--- src/rtl/dp_fsm_ctrl_if.sv ---
// Token handshake bundle for dp_fsm_ctrl: two input tokens and two buffered
// output streams. master = controller side, slave = producer/consumer side.
interface dp_fsm_ctrl_if #(
    parameter int W = 8
);
    logic         i1_valid;
    logic         i2_valid;
    logic         i1_ack;
    logic         i2_ack;
    logic [W-1:0] o1_data;
    logic         o1_valid;
    logic         o1_ready;
    logic [W-1:0] o2_data;
    logic         o2_valid;
    logic         o2_ready;

    modport master (
        input  i1_valid,
        input  i2_valid,
        output i1_ack,
        output i2_ack,
        output o1_data,
        output o1_valid,
        input  o1_ready,
        output o2_data,
        output o2_valid,
        input  o2_ready
    );

    modport slave (
        output i1_valid,
        output i2_valid,
        input  i1_ack,
        input  i2_ack,
        input  o1_data,
        input  o1_valid,
        output o1_ready,
        input  o2_data,
        input  o2_valid,
        output o2_ready
    );
endinterface

--- src/rtl/dp_fsm_ctrl.sv ---
// Controller for a 4-state datapath: fires when both input tokens are present
// and both 1-entry output buffers can accept, and steps S1..S4 from f1/f2.
// Ports: clock, reset (async active-low), bus (dp_fsm_ctrl_if.master: i1/i2
//   valid/ack, o1/o2 data/valid/ready), state[1:0], fire, f1, f2,
//   dp_o1/dp_o2 [W-1:0], done.
// Optional feature: define DPC_ITER_LIMIT_EN to cap consecutive S4 firings
//   at MAX_ITER, after which the controller returns to S1 regardless of f2.
module dp_fsm_ctrl #(
    parameter int W        = 8,
    parameter int MAX_ITER = 15
) (
    input  logic           clock,
    input  logic           reset,
    dp_fsm_ctrl_if.master  bus,
    output logic [1:0]     state,
    output logic           fire,
    input  logic           f1,
    input  logic           f2,
    input  logic [W-1:0]   dp_o1,
    input  logic [W-1:0]   dp_o2,
    output logic           done
);

    typedef enum logic [1:0] {
        S1 = 2'd0,
        S2 = 2'd1,
        S3 = 2'd2,
        S4 = 2'd3
    } st_t;

    st_t          st_q;
    logic [W-1:0] o1_d_q;
    logic [W-1:0] o2_d_q;
    logic         o1_v_q;
    logic         o2_v_q;
    logic         done_q;
    logic         o1_free;
    logic         o2_free;

`ifdef DPC_ITER_LIMIT_EN
    localparam int IW = $clog2(MAX_ITER + 1);

    logic [IW-1:0] iter_q;
    logic [IW-1:0] iter_nx;

    assign iter_nx = iter_q + IW'(1);
`endif

    // A slot is free if empty or being drained this cycle, which lets a
    // token be taken and refilled in the same cycle.
    assign o1_free = !o1_v_q || bus.o1_ready;
    assign o2_free = !o2_v_q || bus.o2_ready;

    // Gate with reset so nothing is consumed while the block is held.
    assign fire = reset && bus.i1_valid && bus.i2_valid
               && o1_free && o2_free;

    assign bus.i1_ack   = fire;
    assign bus.i2_ack   = fire;
    assign bus.o1_data  = o1_d_q;
    assign bus.o1_valid = o1_v_q;
    assign bus.o2_data  = o2_d_q;
    assign bus.o2_valid = o2_v_q;
    assign state        = st_q;
    assign done         = done_q;

    always_ff @(posedge clock or negedge reset) begin
        if (!reset) begin
            st_q   <= S1;
            o1_d_q <= '0;
            o2_d_q <= '0;
            o1_v_q <= 1'b0;
            o2_v_q <= 1'b0;
            done_q <= 1'b0;
`ifdef DPC_ITER_LIMIT_EN
            iter_q <= '0;
`endif
        end else begin
            done_q <= 1'b0;
            if (fire) begin
                // New data wins over a same-cycle drain.
                o1_d_q <= dp_o1;
                o2_d_q <= dp_o2;
                o1_v_q <= 1'b1;
                o2_v_q <= 1'b1;
                unique case (st_q)
                    S1: begin
                        st_q <= S2;
                    end
                    S2: begin
                        st_q <= f1 ? S3 : S1;
                    end
                    S3: begin
                        if (f2) begin
                            st_q <= S4;
`ifdef DPC_ITER_LIMIT_EN
                            iter_q <= '0;
`endif
                        end else begin
                            st_q   <= S1;
                            done_q <= 1'b1;
                        end
                    end
                    S4: begin
`ifdef DPC_ITER_LIMIT_EN
                        if (!f2 || iter_nx == IW'(MAX_ITER)) begin
                            st_q   <= S1;
                            done_q <= 1'b1;
                            iter_q <= '0;
                        end else begin
                            iter_q <= iter_nx;
                        end
`else
                        if (!f2) begin
                            st_q   <= S1;
                            done_q <= 1'b1;
                        end
`endif
                    end
                    default: begin
                        st_q <= S1;
                    end
                endcase
            end else begin
                if (bus.o1_ready) o1_v_q <= 1'b0;
                if (bus.o2_ready) o2_v_q <= 1'b0;
            end
        end
    end

endmodule
--- src/flat_wrapper.sv ---
// flat-port wrapper written by rule: the top's interface ports become plain ports
module dp_fsm_ctrl_flat 
#(
    parameter int W        = 8,
    parameter int MAX_ITER = 15
)
  (clock, reset, state, fire, f1, f2, dp_o1, dp_o2, done, bus_i1_valid, bus_i2_valid, bus_i1_ack, bus_i2_ack, bus_o1_data, bus_o1_valid, bus_o1_ready, bus_o2_data, bus_o2_valid, bus_o2_ready);
  dp_fsm_ctrl_if #(.W(W)) bus_i ();
  input  logic clock;
  input  logic reset;
  output logic [1:0] state;
  output logic fire;
  input  logic f1;
  input  logic f2;
  input  logic [W-1:0] dp_o1;
  input  logic [W-1:0] dp_o2;
  output logic done;
  input wire logic [$bits(bus_i.i1_valid)-1:0] bus_i1_valid;
  input wire logic [$bits(bus_i.i2_valid)-1:0] bus_i2_valid;
  output wire logic [$bits(bus_i.i1_ack)-1:0] bus_i1_ack;
  output wire logic [$bits(bus_i.i2_ack)-1:0] bus_i2_ack;
  output wire logic [$bits(bus_i.o1_data)-1:0] bus_o1_data;
  output wire logic [$bits(bus_i.o1_valid)-1:0] bus_o1_valid;
  input wire logic [$bits(bus_i.o1_ready)-1:0] bus_o1_ready;
  output wire logic [$bits(bus_i.o2_data)-1:0] bus_o2_data;
  output wire logic [$bits(bus_i.o2_valid)-1:0] bus_o2_valid;
  input wire logic [$bits(bus_i.o2_ready)-1:0] bus_o2_ready;
  assign bus_i.i1_valid = bus_i1_valid;
  assign bus_i.i2_valid = bus_i2_valid;
  assign bus_i1_ack = bus_i.i1_ack;
  assign bus_i2_ack = bus_i.i2_ack;
  assign bus_o1_data = bus_i.o1_data;
  assign bus_o1_valid = bus_i.o1_valid;
  assign bus_i.o1_ready = bus_o1_ready;
  assign bus_o2_data = bus_i.o2_data;
  assign bus_o2_valid = bus_i.o2_valid;
  assign bus_i.o2_ready = bus_o2_ready;
  dp_fsm_ctrl #(.W(W), .MAX_ITER(MAX_ITER)) u_core (.clock(clock), .reset(reset), .bus(bus_i), .state(state), .fire(fire), .f1(f1), .f2(f2), .dp_o1(dp_o1), .dp_o2(dp_o2), .done(done));
endmodule
--- config.mk ---
export PLATFORM = asap7
export DESIGN_NAME = dp_fsm_ctrl_flat
export DESIGN_NICKNAME = d
export VERILOG_FILES = /design/src/rtl/dp_fsm_ctrl_if.sv /design/src/rtl/dp_fsm_ctrl.sv /design/src/flat_wrapper.sv
export SDC_FILE = /design/constraint.sdc
export NUM_CORES = 1
export LEC_CHECK = 0
export BUFFER_PORTS_ARGS = -buffer_cell BUFx3_ASAP7_75t_R
export CAP_MARGIN = 20
export CORE_ASPECT_RATIO = 0.75
export CORE_MARGIN = 1.2
export CORE_UTILIZATION = 40
export CORNER = TC
export DETAILED_ROUTE_END_ITERATION = 7
export PLACE_DENSITY = 0.74
export SLEW_MARGIN = 20
export SYNTH_ARGS = -nofsm -noshare
export SYNTH_HDL_FRONTEND = slang
export SYNTH_SLANG_ARGS = --single-unit
--- constraint.sdc ---
# times in ps, capacitances in fF
create_clock -name clock -period 680 [get_ports clock]
set_input_delay 102 -clock clock [delete_from_list [all_inputs] [get_ports clock]]
set_output_delay 102 -clock clock [all_outputs]
set_load 0.5 [all_outputs]
--- asap7_excerpts/config.mk ---
# From asap7/config.mk (excerpt)
# A value set with ?= is a default, which the design's own settings replace.
export DONT_USE_CELLS          = *x1p*_ASAP7* *xp*_ASAP7*
export DONT_USE_CELLS          += SDF* ICG*
export IO_PLACER_H             ?= M4
export IO_PLACER_V             ?= M5
export PLACE_DENSITY ?= 0.60
export MIN_ROUTING_LAYER       ?= M2
export MIN_CLK_ROUTING_LAYER   ?= M4
export MAX_ROUTING_LAYER       ?= M7
--- asap7_excerpts/tech.lef ---
# From asap7/lef/asap7_tech_1x_201209.lef (excerpt)
LAYER M2
  TYPE ROUTING ;
  DIRECTION HORIZONTAL ;
  WIDTH 0.018 ;
  PITCH 0.045 0.036 ;
END M2
LAYER M3
  TYPE ROUTING ;
  DIRECTION VERTICAL ;
  PITCH 0.036 ;
  WIDTH 0.018 ;
END M3
LAYER M4
  TYPE ROUTING ;
  DIRECTION HORIZONTAL ;
  PITCH 0.048 ;
  WIDTH 0.024 ;
END M4
LAYER M5
  TYPE ROUTING ;
  DIRECTION VERTICAL ;
  PITCH 0.048 ;
  WIDTH 0.024 ;
END M5
LAYER M6
  TYPE ROUTING ;
  DIRECTION HORIZONTAL ;
  PITCH 0.064 ;
  WIDTH 0.032 ;
END M6
LAYER M7
  TYPE ROUTING ;
  DIRECTION VERTICAL ;
  PITCH 0.064 ;
  WIDTH 0.032 ;
  TYPE ROUTING ;
  DIRECTION VERTICAL ;
END M7
# From asap7/lef/asap7sc7p5t_28_R_1x_220121a.lef (excerpt)
SITE asap7sc7p5t
  CLASS CORE ;
  SIZE 0.054 BY 0.270 ;
END asap7sc7p5t
--- asap7_excerpts/setRC.tcl ---
# From asap7/setRC.tcl (excerpt)
# kohm/um and fF/um, for estimates until the routed wires are extracted.
set_layer_rc -layer M2 -resistance 4.62311E-02 -capacitance 1.84542E-01
set_layer_rc -layer M3 -resistance 3.63251E-02 -capacitance 1.53955E-01
set_layer_rc -layer M4 -resistance 2.03083E-02 -capacitance 1.89434E-01
set_layer_rc -layer M5 -resistance 1.93005E-02 -capacitance 1.71593E-01
set_layer_rc -layer M6 -resistance 1.18619E-02 -capacitance 1.76146E-01
set_layer_rc -layer M7 -resistance 1.25311E-02 -capacitance 1.47030E-01
set_wire_rc -signal -resistance 3.23151E-02 -capacitance 1.73323E-01
set_wire_rc -clock -resistance 5.13971E-02 -capacitance 1.44549E-01
--- asap7_excerpts/cells.lib ---
/* Parts of the Liberty data used for synthesis and timing (excerpt, values as in the source).
   Cells: for some kinds of gate, the type with the most total area after synthesis (run 1). Some
   cells of the worst setup path after synthesis (run 1) are included. Some of that path's arcs have
   their delay table, in full. Units and nominal conditions, the same in each file, are given once.
   Other cells, attributes and tables are omitted. */
/* asap7/lib/NLDM/asap7sc7p5t_AO_RVT_TT_nldm_211120.lib.gz */
library (asap7sc7p5t_AO_RVT_TT_nldm_211120) {
  delay_model : table_lookup;
  capacitive_load_unit (1,ff);
  leakage_power_unit : "1pW";
  time_unit : "1ps";
  voltage_unit : "1V";
  input_threshold_pct_fall : 50;
  input_threshold_pct_rise : 50;
  nom_temperature : 25;
  nom_voltage : 0.7;
  output_threshold_pct_fall : 50;
  output_threshold_pct_rise : 50;
  slew_lower_threshold_pct_fall : 10;
  slew_lower_threshold_pct_rise : 10;
  slew_upper_threshold_pct_fall : 90;
  slew_upper_threshold_pct_rise : 90;
  operating_conditions (PVT_0P7V_25C) {
    process : 1;
    temperature : 25;
    voltage : 0.7;
  }
  cell (AO21x2_ASAP7_75t_R) {
    area : 0.10206;
    leakage_power () {
      value : 173.034;
    }
    pin (Y) {
      direction : output;
      function : "(A1 * A2) + (B)";
      max_capacitance : 92.16;
    }
    pin (A1) {
      direction : input;
      capacitance : 0.556339;
      rise_capacitance : 0.556339;
      fall_capacitance : 0.548766;
    }
    pin (A2) {
      direction : input;
      capacitance : 0.5718;
      rise_capacitance : 0.5718;
      fall_capacitance : 0.571398;
    }
    pin (B) {
      direction : input;
      capacitance : 0.572446;
      rise_capacitance : 0.565206;
      fall_capacitance : 0.572446;
    }
  }
}
/* asap7/lib/NLDM/asap7sc7p5t_INVBUF_RVT_TT_nldm_220122.lib.gz */
library (asap7sc7p5t_INVBUF_RVT_TT_nldm_211120) {
  lu_table_template (delay_template_7x7_x1) {
    variable_1 : input_net_transition;
    variable_2 : total_output_net_capacitance;
  }
  cell (BUFx12f_ASAP7_75t_R) {
    area : 0.26244;
    pin (Y) {
      direction : output;
      function : "A";
      max_capacitance : 368.64;
      timing () {
        related_pin : "A";
        timing_sense : positive_unate;
        timing_type : combinational;
        cell_rise (delay_template_7x7_x1) {
          index_1 ("5, 10, 20, 40, 80, 160, 320");
          index_2 ("5.76, 11.52, 23.04, 46.08, 92.16, 184.32, 368.64");
          values ( \
            "15.1862, 17.7752, 22.2719, 30.6077, 46.8387, 79.0733, 143.455", \
            "16.961, 19.547, 24.0485, 32.4115, 48.6556, 80.9249, 145.258", \
            "20.194, 22.7676, 27.2723, 35.6106, 51.8465, 84.1, 148.491", \
            "25.062, 27.7024, 32.2982, 40.6709, 56.8764, 89.1262, 153.534", \
            "31.7529, 34.5034, 39.1339, 47.5545, 63.868, 96.2138, 160.479", \
            "40.5799, 43.5814, 48.4611, 56.9025, 73.1442, 105.411, 169.9", \
            "51.7309, 55.1891, 60.4784, 69.1332, 85.4139, 117.54, 181.874" \
          );
        }
      }
    }
    pin (A) {
      direction : input;
      capacitance : 2.34288;
      rise_capacitance : 2.34288;
      fall_capacitance : 2.34141;
    }
  }
  cell (INVx1_ASAP7_75t_R) {
    area : 0.04374;
    leakage_power () {
      value : 51.1588;
    }
    pin (Y) {
      direction : output;
      function : "!A";
      max_capacitance : 46.08;
    }
    pin (A) {
      direction : input;
      capacitance : 0.619928;
      rise_capacitance : 0.619928;
      fall_capacitance : 0.619647;
    }
  }
}
/* asap7/lib/NLDM/asap7sc7p5t_SEQ_RVT_TT_nldm_220123.lib */
library (asap7sc7p5t_SEQ_RVT_TT_nldm_220123) {
  cell (DFFASRHQNx1_ASAP7_75t_R) {
    area : 0.37908;
    leakage_power () {
      value : 288.555;
    }
    pin (QN) {
      direction : output;
      function : "IQN";
      max_capacitance : 46.08;
    }
    pin (CLK) {
      direction : input;
      capacitance : 0.462899;
      rise_capacitance : 0.462899;
      fall_capacitance : 0.461096;
    }
    pin (D) {
      direction : input;
      capacitance : 0.561679;
      rise_capacitance : 0.561679;
      fall_capacitance : 0.558755;
    }
    pin (RESETN) {
      direction : input;
      capacitance : 0.73979;
      rise_capacitance : 0.73979;
      fall_capacitance : 0.737324;
    }
    pin (SETN) {
      direction : input;
      capacitance : 1.07945;
      rise_capacitance : 1.07724;
      fall_capacitance : 1.07945;
    }
    ff (IQN,IQNN) {
      clear : "!SETN";
      clocked_on : "CLK";
      next_state : "!D";
      preset : "!RESETN";
    }
  }
}
/* asap7/lib/NLDM/asap7sc7p5t_SIMPLE_RVT_TT_nldm_211120.lib.gz */
library (asap7sc7p5t_SIMPLE_RVT_TT_nldm_211120) {
  lu_table_template (delay_template_7x7_x1) {
    variable_1 : input_net_transition;
    variable_2 : total_output_net_capacitance;
  }
  cell (AND3x1_ASAP7_75t_R) {
    area : 0.08748;
    leakage_power () {
      value : 100.76;
    }
    pin (Y) {
      direction : output;
      function : "(A * B * C)";
      max_capacitance : 46.08;
    }
    pin (A) {
      direction : input;
      capacitance : 0.589755;
      rise_capacitance : 0.589102;
      fall_capacitance : 0.589755;
    }
    pin (B) {
      direction : input;
      capacitance : 0.553015;
      rise_capacitance : 0.553015;
      fall_capacitance : 0.541101;
    }
    pin (C) {
      direction : input;
      capacitance : 0.55229;
      rise_capacitance : 0.55229;
      fall_capacitance : 0.539277;
    }
  }
  cell (NAND2x2_ASAP7_75t_R) {
    area : 0.1458;
    pin (Y) {
      direction : output;
      function : "(!A) + (!B)";
      max_capacitance : 92.16;
      timing () {
        related_pin : "A";
        timing_sense : negative_unate;
        timing_type : combinational;
        cell_rise (delay_template_7x7_x1) {
          index_1 ("5, 10, 20, 40, 80, 160, 320");
          index_2 ("1.44, 2.88, 5.76, 11.52, 23.04, 46.08, 92.16");
          values ( \
            "10.308, 13.3441, 19.0595, 30.568, 53.4593, 99.1586, 190.513", \
            "12.0015, 14.9962, 20.89, 32.3737, 55.2773, 100.898, 192.259", \
            "15.6461, 18.69, 24.5359, 36.0475, 58.9927, 104.532, 195.885", \
            "21.1904, 25.2834, 32.0861, 43.7188, 66.3631, 112.205, 203.298", \
            "28.903, 34.6813, 43.8463, 58.3173, 81.7271, 126.992, 217.873", \
            "40.2223, 47.9293, 60.3941, 80.5302, 110.895, 157.637, 248.58", \
            "56.9282, 67.1518, 84.3181, 111.403, 153.341, 214.891, 310.729" \
          );
        }
      }
    }
    pin (A) {
      direction : input;
      capacitance : 1.92205;
      rise_capacitance : 1.92205;
      fall_capacitance : 1.84754;
    }
    pin (B) {
      direction : input;
      capacitance : 2.03952;
      rise_capacitance : 2.03814;
      fall_capacitance : 2.03952;
    }
  }
}
**Word level (Yosys, flattened, before mapping)**

Index checks and enable logic that the tools add are counted.

- Register bits: 21
- Bits of input ports: 24
- Word-level logic and storage cells: 34

- Equality and inequality tests: 4
- Mux-type cells: 11
- Reduce and logical (&&, ||, !) cells: 13

Operator list:

| operator | count |
|---|---|
| 2-bit case mux with 4 select lines | 1 |
| 1-bit 2-to-1 mux | 7 |
| 2-bit 2-to-1 mux | 3 |
| 2-bit == test (second input constant) | 2 |
| 1-bit logical AND | 4 |
| 2-bit nonzero test | 2 |
| 2-bit by 1-bit == test with 1-bit output (second input constant) | 1 |
| 1-bit logical NOT | 2 |
| 2-bit logical NOT | 1 |
| 1-bit logical OR | 2 |
| 2-bit != test (second input constant) | 1 |
| 2-bit AND reduction | 1 |
| 2-bit OR reduction | 1 |

**Longest topological paths before layout**

Gate-level depths: netlist (run 1).

- Depth after elaboration: 5
- Depth in mapped cells: 6
- Gate-level depth less buffers: 3

**Least setup slack after synthesis (run 1)**

Ideal clock, no wire load.

- Kind: input -> output
- Start: input port reset
- End: output port bus_i2_ack
- Data arrival time: 232.5 ps
- Setup slack: 345.5 ps
- Stages: 6
- Path buffers: 3
- Path through: OA211x2 > BUFx6f > NAND2x2 > BUFx12f > INVx1 > BUFx2

- Cells in the longest elaborated chain, start to end: 4

RTL lines:

| item | RTL line | source |
|---|---|---|
| start, declared | flat_wrapper.sv:10 | `input logic reset;` |
| 1-bit logical AND (2 in series) | dp_fsm_ctrl.sv:55 | `assign fire = reset && bus.i1_valid && bus.i2_valid` |
| 1-bit logical AND (2 in series) | dp_fsm_ctrl.sv:56 | `&& o1_free && o2_free;` |
| end, declared | flat_wrapper.sv:21 | `output wire logic [$bits(bus_i.i2_ack)-1:0] bus_i2_ack;` |

No other way between the ends.

**Worst setup path in the final report (run 1)**

Ends and elaborated chain as after synthesis.

**The excerpt's cells in the synthesized netlist (run 1)**

Instances and area:

| cell type | count | total area (um^2) |
|---|---|---|
| DFFASRHQNx1 | 21 | 7.961 |
| AO21x2 | 13 | 1.327 |
| AND3x1 | 15 | 1.312 |
| INVx1 | 23 | 1.006 |
| BUFx12f | 1 | 0.262 |
| NAND2x2 | 1 | 0.146 |
| types not in the excerpt (14) | 23 | 2.406 |
| all cells | 97 | 14.420 |

**Worst setup path after synthesis (run 1), arc by arc**

Ideal clock, no wire load.

- Kind: input -> output
- Input arrival: 102.0 ps

Arc by arc:

| cell type | pins | transitions | input transition (ps) | output load (fF) | cell delay (ps) |
|---|---|---|---|---|---|
| OA211x2 | C -> Y | fall -> fall | 0.0 | 1.20 | 34.7 |
| BUFx6f | A -> Y | fall -> fall | 14.8 | 7.02 | 22.5 |
| NAND2x2 | A -> Y | fall -> rise | 12.7 | 4.68 | 19.7 |
| BUFx12f | A -> Y | rise -> rise | 27.7 | 8.04 | 23.1 |
| INVx1 | A -> Y | rise -> fall | 11.7 | 1.57 | 11.1 |
| BUFx2 | A -> Y | fall -> fall | 13.4 | 0.50 | 19.4 |

- Data arrival time: 232.5 ps
- Required time: 578.0 ps
- Setup slack: 345.5 ps

==> results of run 1 <==
-- report_power, final --
part	total (uW)	leakage [uW]	switching [uW]	internal (uW)
sequential	44.2	0.00351	3.79	40.4
clock	16.5	0.000273	10.5	6.02
combinational	36.3	0.0100	14.7	21.7
total	97.1	0.0138	28.9	68.1
-- kinds of logic after synthesis --
group                  after synthesis  synth area share
buffers and inverters               31            0.1416
AO/OA/AOI/OAI                       24            0.1769
flip-flops                          21            0.5521
AND/OR/NAND/NOR                     20            0.1264
other                                1          0.003033
-- sequential cells by signal, summed over array words and instances (netlist names) --
signal               flops
u_core.done              1
u_core.bus.o1_data       8
u_core.bus.o1_valid      1
u_core.bus.o2_valid      1
u_core.bus.o2_data       8
u_core.state             2
-- critical path, cell delays in order --
cell and delay, ps:
BUFx3 34, OA211x2 77, NAND2x2 64, INVx1 29, BUFx3 26
-- routing by layer --
metal	GRT usage	wire [um]
M3	0.1034	132
M4	0.03776	38
M5	0.01808	19
M6	0	0
M7	0	0
M2	0.1137	114
-- per-stage QoR --
step           cells  hold slack, ps  worst slack [ps]
3_3_place_gp     192           59.46             244.1
6_report         196           50.97             237.3
2_1_floorplan    117           57.26             345.5
5_1_grt          196           47.73             224.4
3_5_place_dp     192           60.11             241.5
4_1_cts          196           51.02             241.2
-- cell type report --
type / instances / area, um2
tie cells: 21 / 0.9185
clock buffers: 4 / 0.2916
repair buffers: 47 / 4.112
inverters: 23 / 1.006
fillers: 192 / 13.62
multi-input cells: 44 / 4.374
well taps: 36 / 1.050
flip-flops and latches: 21 / 7.961
-- synth_stat cells (2+ instances only) --
master	count	area share
DFFASRHQNx1	21	0.55
BUFx2	3	0.015
AO21x1	3	0.018
OA211x2	2	0.016
AO21x2	13	0.092
INVx1	23	0.070
AND3x1	15	0.091
BUFx6f	3	0.030
OA21x2	2	0.014
OAI21x1	2	0.016
-- path summary, 6_finish.rpt --
check | slack, ps | depth (start not counted) | endpoint
max in group asynchronous | 605 | 1 | u_core.bus.o1_data[1]$_DFFE_PN0P_
min in group clock | 57 | 2 | u_core.bus.o1_valid$_DFFE_PN0P_
setup / recovery | 237 | 5 | bus_i2_ack
hold / removal | 51 | 1 | u_core.bus.o2_valid$_DFFE_PN0P_
setup reg to reg | 420 | 3 | u_core.bus.o2_data[7]$_DFFE_PN0P_
hold reg to reg | 59 | 1 | u_core.bus.o1_valid$_DFFE_PN0P_
==> impl_metrics.csv, run 1 <==
group,metric,value,unit
run_status,outcome,"finished, final reports clean",
route,drt_iter0_drc,15,
sta,max_freq,2259,MHz
sta,min_period,442.7,ps
clocking,cts_resized,0,
route,firstDrtPassIters,3,
die,start_util,0.4326,
power,finalPower,97.05,uW
grt,grt_max_degree,23,
layout,final_cell_area,19.71,um2
route,wirelength,304,um
sta,fin_setup_tns,0,ps
grt,gr-total-overflow,0,
placed_design,hpwl,240.8,um
route,drt.antenna.violating_nets,0,
sta,rsz0062_at_grt,"false",
grt,grt_pass1_vias,1099,
worst_setup_path,timing.rr.start,"u_core.bus.o1_valid$_DFFE_PN0P_",
sta,period_share,0.6510,
logic_synthesis,synth_ff_type,"DFFASRHQNx1",
placed_design,io_buffers,47,
sta,drv_slew,0,
placed_design,placed_area,19.42,um2
logic_synthesis,synth_cells,97,
route,drc,0,
job,maxCapViolations,0,
route,viasPerCell,5.408,
worst_setup_path,cp.required,578,ps
die,ioPinCount,48,
worst_setup_path,end_kind,"output pin",
grt,grt_use_total,0.05521,
worst_setup_path,path_class,"input port to output pin",
die,die-width,9.332,um
grt,grt_pass1_wl,499,um
clocking,htree_levels,1,
clocking,root_buffer,"BUFx2",
layout,final_nets,185,
route,wl_per_cell,1.551,um
sta,finClkSkew,4.577,ps
clocking,post-cts-setup-buffers,0,
sta,hold_violations,0,
die,core_area,33.33,um2
clocking,clock_path_buffers,2,
die,rows,18,
layout,final_util,0.5914,
worst_setup_path,critPathArrivalTime,341,ps
sta,finalSetupViolCount,0,
power,ir_worst_vdd,1.177,mV
sta,tightestPinTransition,94.27,ps
clocking,clkTransAtPathRegs,35,ps
route,vias,1060,
layout,drive_above_1_share,0.4438,
logic_synthesis,syn_area_per_cell,0.1487,um2
logic_synthesis,yosysWarnings,1,
clocking,clock_latency,47,ps
logic_synthesis,ys_types,20,
die,dieArea,70.91,um2
clocking,cts_hold_buf,0,
worst_setup_path,cp-start-kind,"input port",
layout,insertedDiodeCount,0,
placed_design,place.gp.congestion,0.5337,
logic_synthesis,async_reset_ff_frac,1.000,
logic_synthesis,yosysSeqAreaShare,0.5521,
worst_setup_path,critical_path_peak_fanout,22,
power,powerDensity,4924,nW/um2
logic_synthesis,netlist_area,14.42,um2
worst_hold_path,hp-class,"input port to asynchronous set/reset pin",
clocking,cts_tree,"built",
worst_setup_path,critPathLaunch,"reset",
clocking,cts.sinks,21,
logic_synthesis,ys_ff_latch,21,
power,leakagePower,0.01383,uW
layout,final_common_cell,"BUFx3",
die,die_h,7.599,um
layout,area_delta_synth_final,36.70,%
layout,final_cell_mix,"BUFx3 (47), INVx1 (23), DFFASRHQNx1 (21), TIEHIx1 (21), AND3x1 (15)",
clocking,numCtsBuffers,3,
sta,max_slew_margin,0.7054,
(Power assumes the default switching activity.)
==> inputs of run 2 (changes only) <==
Settings changed: PLACE_DENSITY 0.74 to 0.76.
Clock period 680 ps to 388 ps, I/O delays scaled along.
==> run 2 against run 1 <==
Net effect: routed wire length grew 4.6%; clock power grew 76%; critical endpoint is now bus_i1_ack; global-route usage grew 0.093 points; largest cell class unchanged.
==> impl_metrics.csv, run 2 (same netlist as run 1, synthesis figures left out) <==
group,metric,value,unit
run_status,outcome,"finished, final reports clean",
die,start_util,0.4326,
power,ir_worst_vdd,1.686,mV
sta,rsz0062_at_grt,"false",
worst_setup_path,crit_chain,"OA211x2, NAND2x2, INVx1, BUFx3",
sta,worst_slack,76.49,ps
sta,finalSetupViolCount,0,
sta,max_slew_margin,0.7640,
clocking,clock_path_buffers,2,
grt,grt_pass1_vias,1111,
clocking,cts.sinks,21,
power,powerDensity,8618,nW/um2
layout,multiInputGateArea,4.374,um2
grt,grt_pass1_wl,507,um
power,power_frac_comb,0.374,
job,maxCapViolations,0,
route,firstDrtPassIters,2,
layout,fillers,176,
clocking,cts_resized,0,
layout,drive_above_1_share,0.4472,
placed_design,hpwl,244.7,um
die,core_area,33.33,um2
sta,tightestPinTransition,75.53,ps
clocking,post-cts-setup-buffers,0,
layout,final_common_cell,"BUFx3",
worst_setup_path,critPathSlowestCell,"DFFASRHQNx1",
power,p_clk_frac,0.171,
worst_setup_path,critical_path_peak_fanout,19,
clocking,cts_tree,"built",
clocking,clkTransAtPathRegs,34,ps
clocking,htree_levels,1,
worst_setup_path,end_kind,"output pin",
clocking,numCtsBuffers,3,
die,die_h,7.599,um
sta,hold_violations,0,
grt,grt_max_degree,23,
power,p_sw,51.16,uW
layout,final_cell_area,19.80,um2
worst_setup_path,critPathMaxStageDelay,76,ps
sta,drv_slew,0,
sta,max_freq,3210,MHz
route,vias,1095,
worst_setup_path,path_class,"flop to output pin",
die,rows,18,
placed_design,io_buffers,47,
route,drt.antenna.violating_nets,0,
layout,area_delta_synth_final,37.31,%
worst_setup_path,cp.required,330,ps
placed_design,placed_area,19.51,um2
die,ioPinCount,48,
route,wl_m3,135,um
worst_setup_path,critPathArrivalTime,253,ps
placed_design,place.gp.congestion,0.5236,
route,dr_wl_m4,39,um
layout,insertedDiodeCount,0,
die,die-width,9.332,um
placed_design,dp_slack,90.48,ps
worst_setup_path,cp-start-kind,"flop",
sta,hold_ws,7.778,ps
clocking,cts_hold_buf,0,
clocking,clock_latency,47,ps
route,viasPerCell,5.558,
sta,finClkSkew,4.136,ps
grt,grt_use_total,0.05614,
worst_hold_path,hp-class,"input port to asynchronous set/reset pin",
route,wirelength,318,um
sta,period_share,0.8029,
power,seq_power_share,0.455,
power,p_int,119.5,uW
layout,regArea,7.961,um2
grt,gr-total-overflow,0,
layout,final_nets,186,
power,switching_share,0.2998,
route,drt_iter0_drc,40,
layout,final_cell_mix,"BUFx3 (48), INVx1 (23), DFFASRHQNx1 (21), TIEHIx1 (21), AND3x1 (15)",
route,wl_per_cell,1.614,um
route,drc,0,
die,dieArea,70.91,um2
sta,min_period,311.5,ps
clocking,root_buffer,"BUFx2",
sta,fin_setup_tns,0,ps
route,wl_m2,123,um
power,leakagePower,0.01400,uW
-- run 2: cell count changes in the layout (fill, tap and decap cells not counted), sizes merged --
cell / delta
BUF: +1
-- run 2: critical path, delay by kind of cell, from the launching register on --
family                 cells  cell delay [ps]
flip-flops                 1               76
buffers and inverters      2               38
AND/OR/NAND/NOR            1               25
AO/OA/AOI/OAI              1               64
-- run 2: final cells by class --
cell class / instances / area share
clock buffers: 4 / 0.01473
inverters: 23 / 0.05081
multi-input cells: 44 / 0.2209
well taps: 36 / 0.05302
flip-flops and latches: 21 / 0.4021
tie cells: 21 / 0.04639
repair buffers: 48 / 0.2121
-- run 2: stage by stage --
| step | total power [uW] | utilization | cells |
|---|---|---|---|
| after detailed placement | 143.7 | 0.5853 | 193 |
| after global placement | 142.7 | 0.5853 | 193 |
| final | 170.6 | 0.5941 | 197 |
| after global routing | 178.0 | 0.5941 | 197 |
| after floorplan | 113.7 | - | 117 |
| after CTS | 171.8 | 0.5941 | 197 |
-- run 2: final timing paths --
| path | start | endpoint | slack (ps) | cells after the start |
|---|---|---|---|---|
| worst max-delay path | u_core.bus.o1_valid$_DFFE_PN0P_ | bus_i1_ack | 76 | 4 |
| worst min-delay path | reset | u_core.bus.o2_data[5]$_DFFE_PN0P_ | 8 | 1 |
| worst max register to register | u_core.bus.o1_valid$_DFFE_PN0P_ | u_core.bus.o1_data[6]$_DFFE_PN0P_ | 125 | 4 |
| worst min register to register | u_core.bus.o2_valid$_DFFE_PN0P_ | u_core.bus.o2_valid$_DFFE_PN0P_ | 60 | 1 |
| max in group asynchronous | reset | u_core.bus.o1_data[2]$_DFFE_PN0P_ | 357 | 1 |
| min in group clock | bus_o2_ready | u_core.bus.o2_valid$_DFFE_PN0P_ | 13 | 2 |
-- run 2: power groups by stage --
| stage | logic (uW) | registers (uW) | clock network (uW) |
|---|---|---|---|
| final | 63.9 | 77.6 | 29.1 |
| after floorplan | 35.3 | 78.4 | 0 |
| after global placement | 63.6 | 79.1 | 0 |
| after global routing | 68.2 | 78.3 | 31.5 |
| after CTS | 64.6 | 77.6 | 29.6 |
| after detailed placement | 64.3 | 79.3 | 0 |
-- run 2: layer usage --
layer,track usage,part of all wire
M7,0,0
M6,0,0
M5,0.02471,0.060
M4,0.03261,0.12
M3,0.1020,0.42
M2,0.1191,0.39
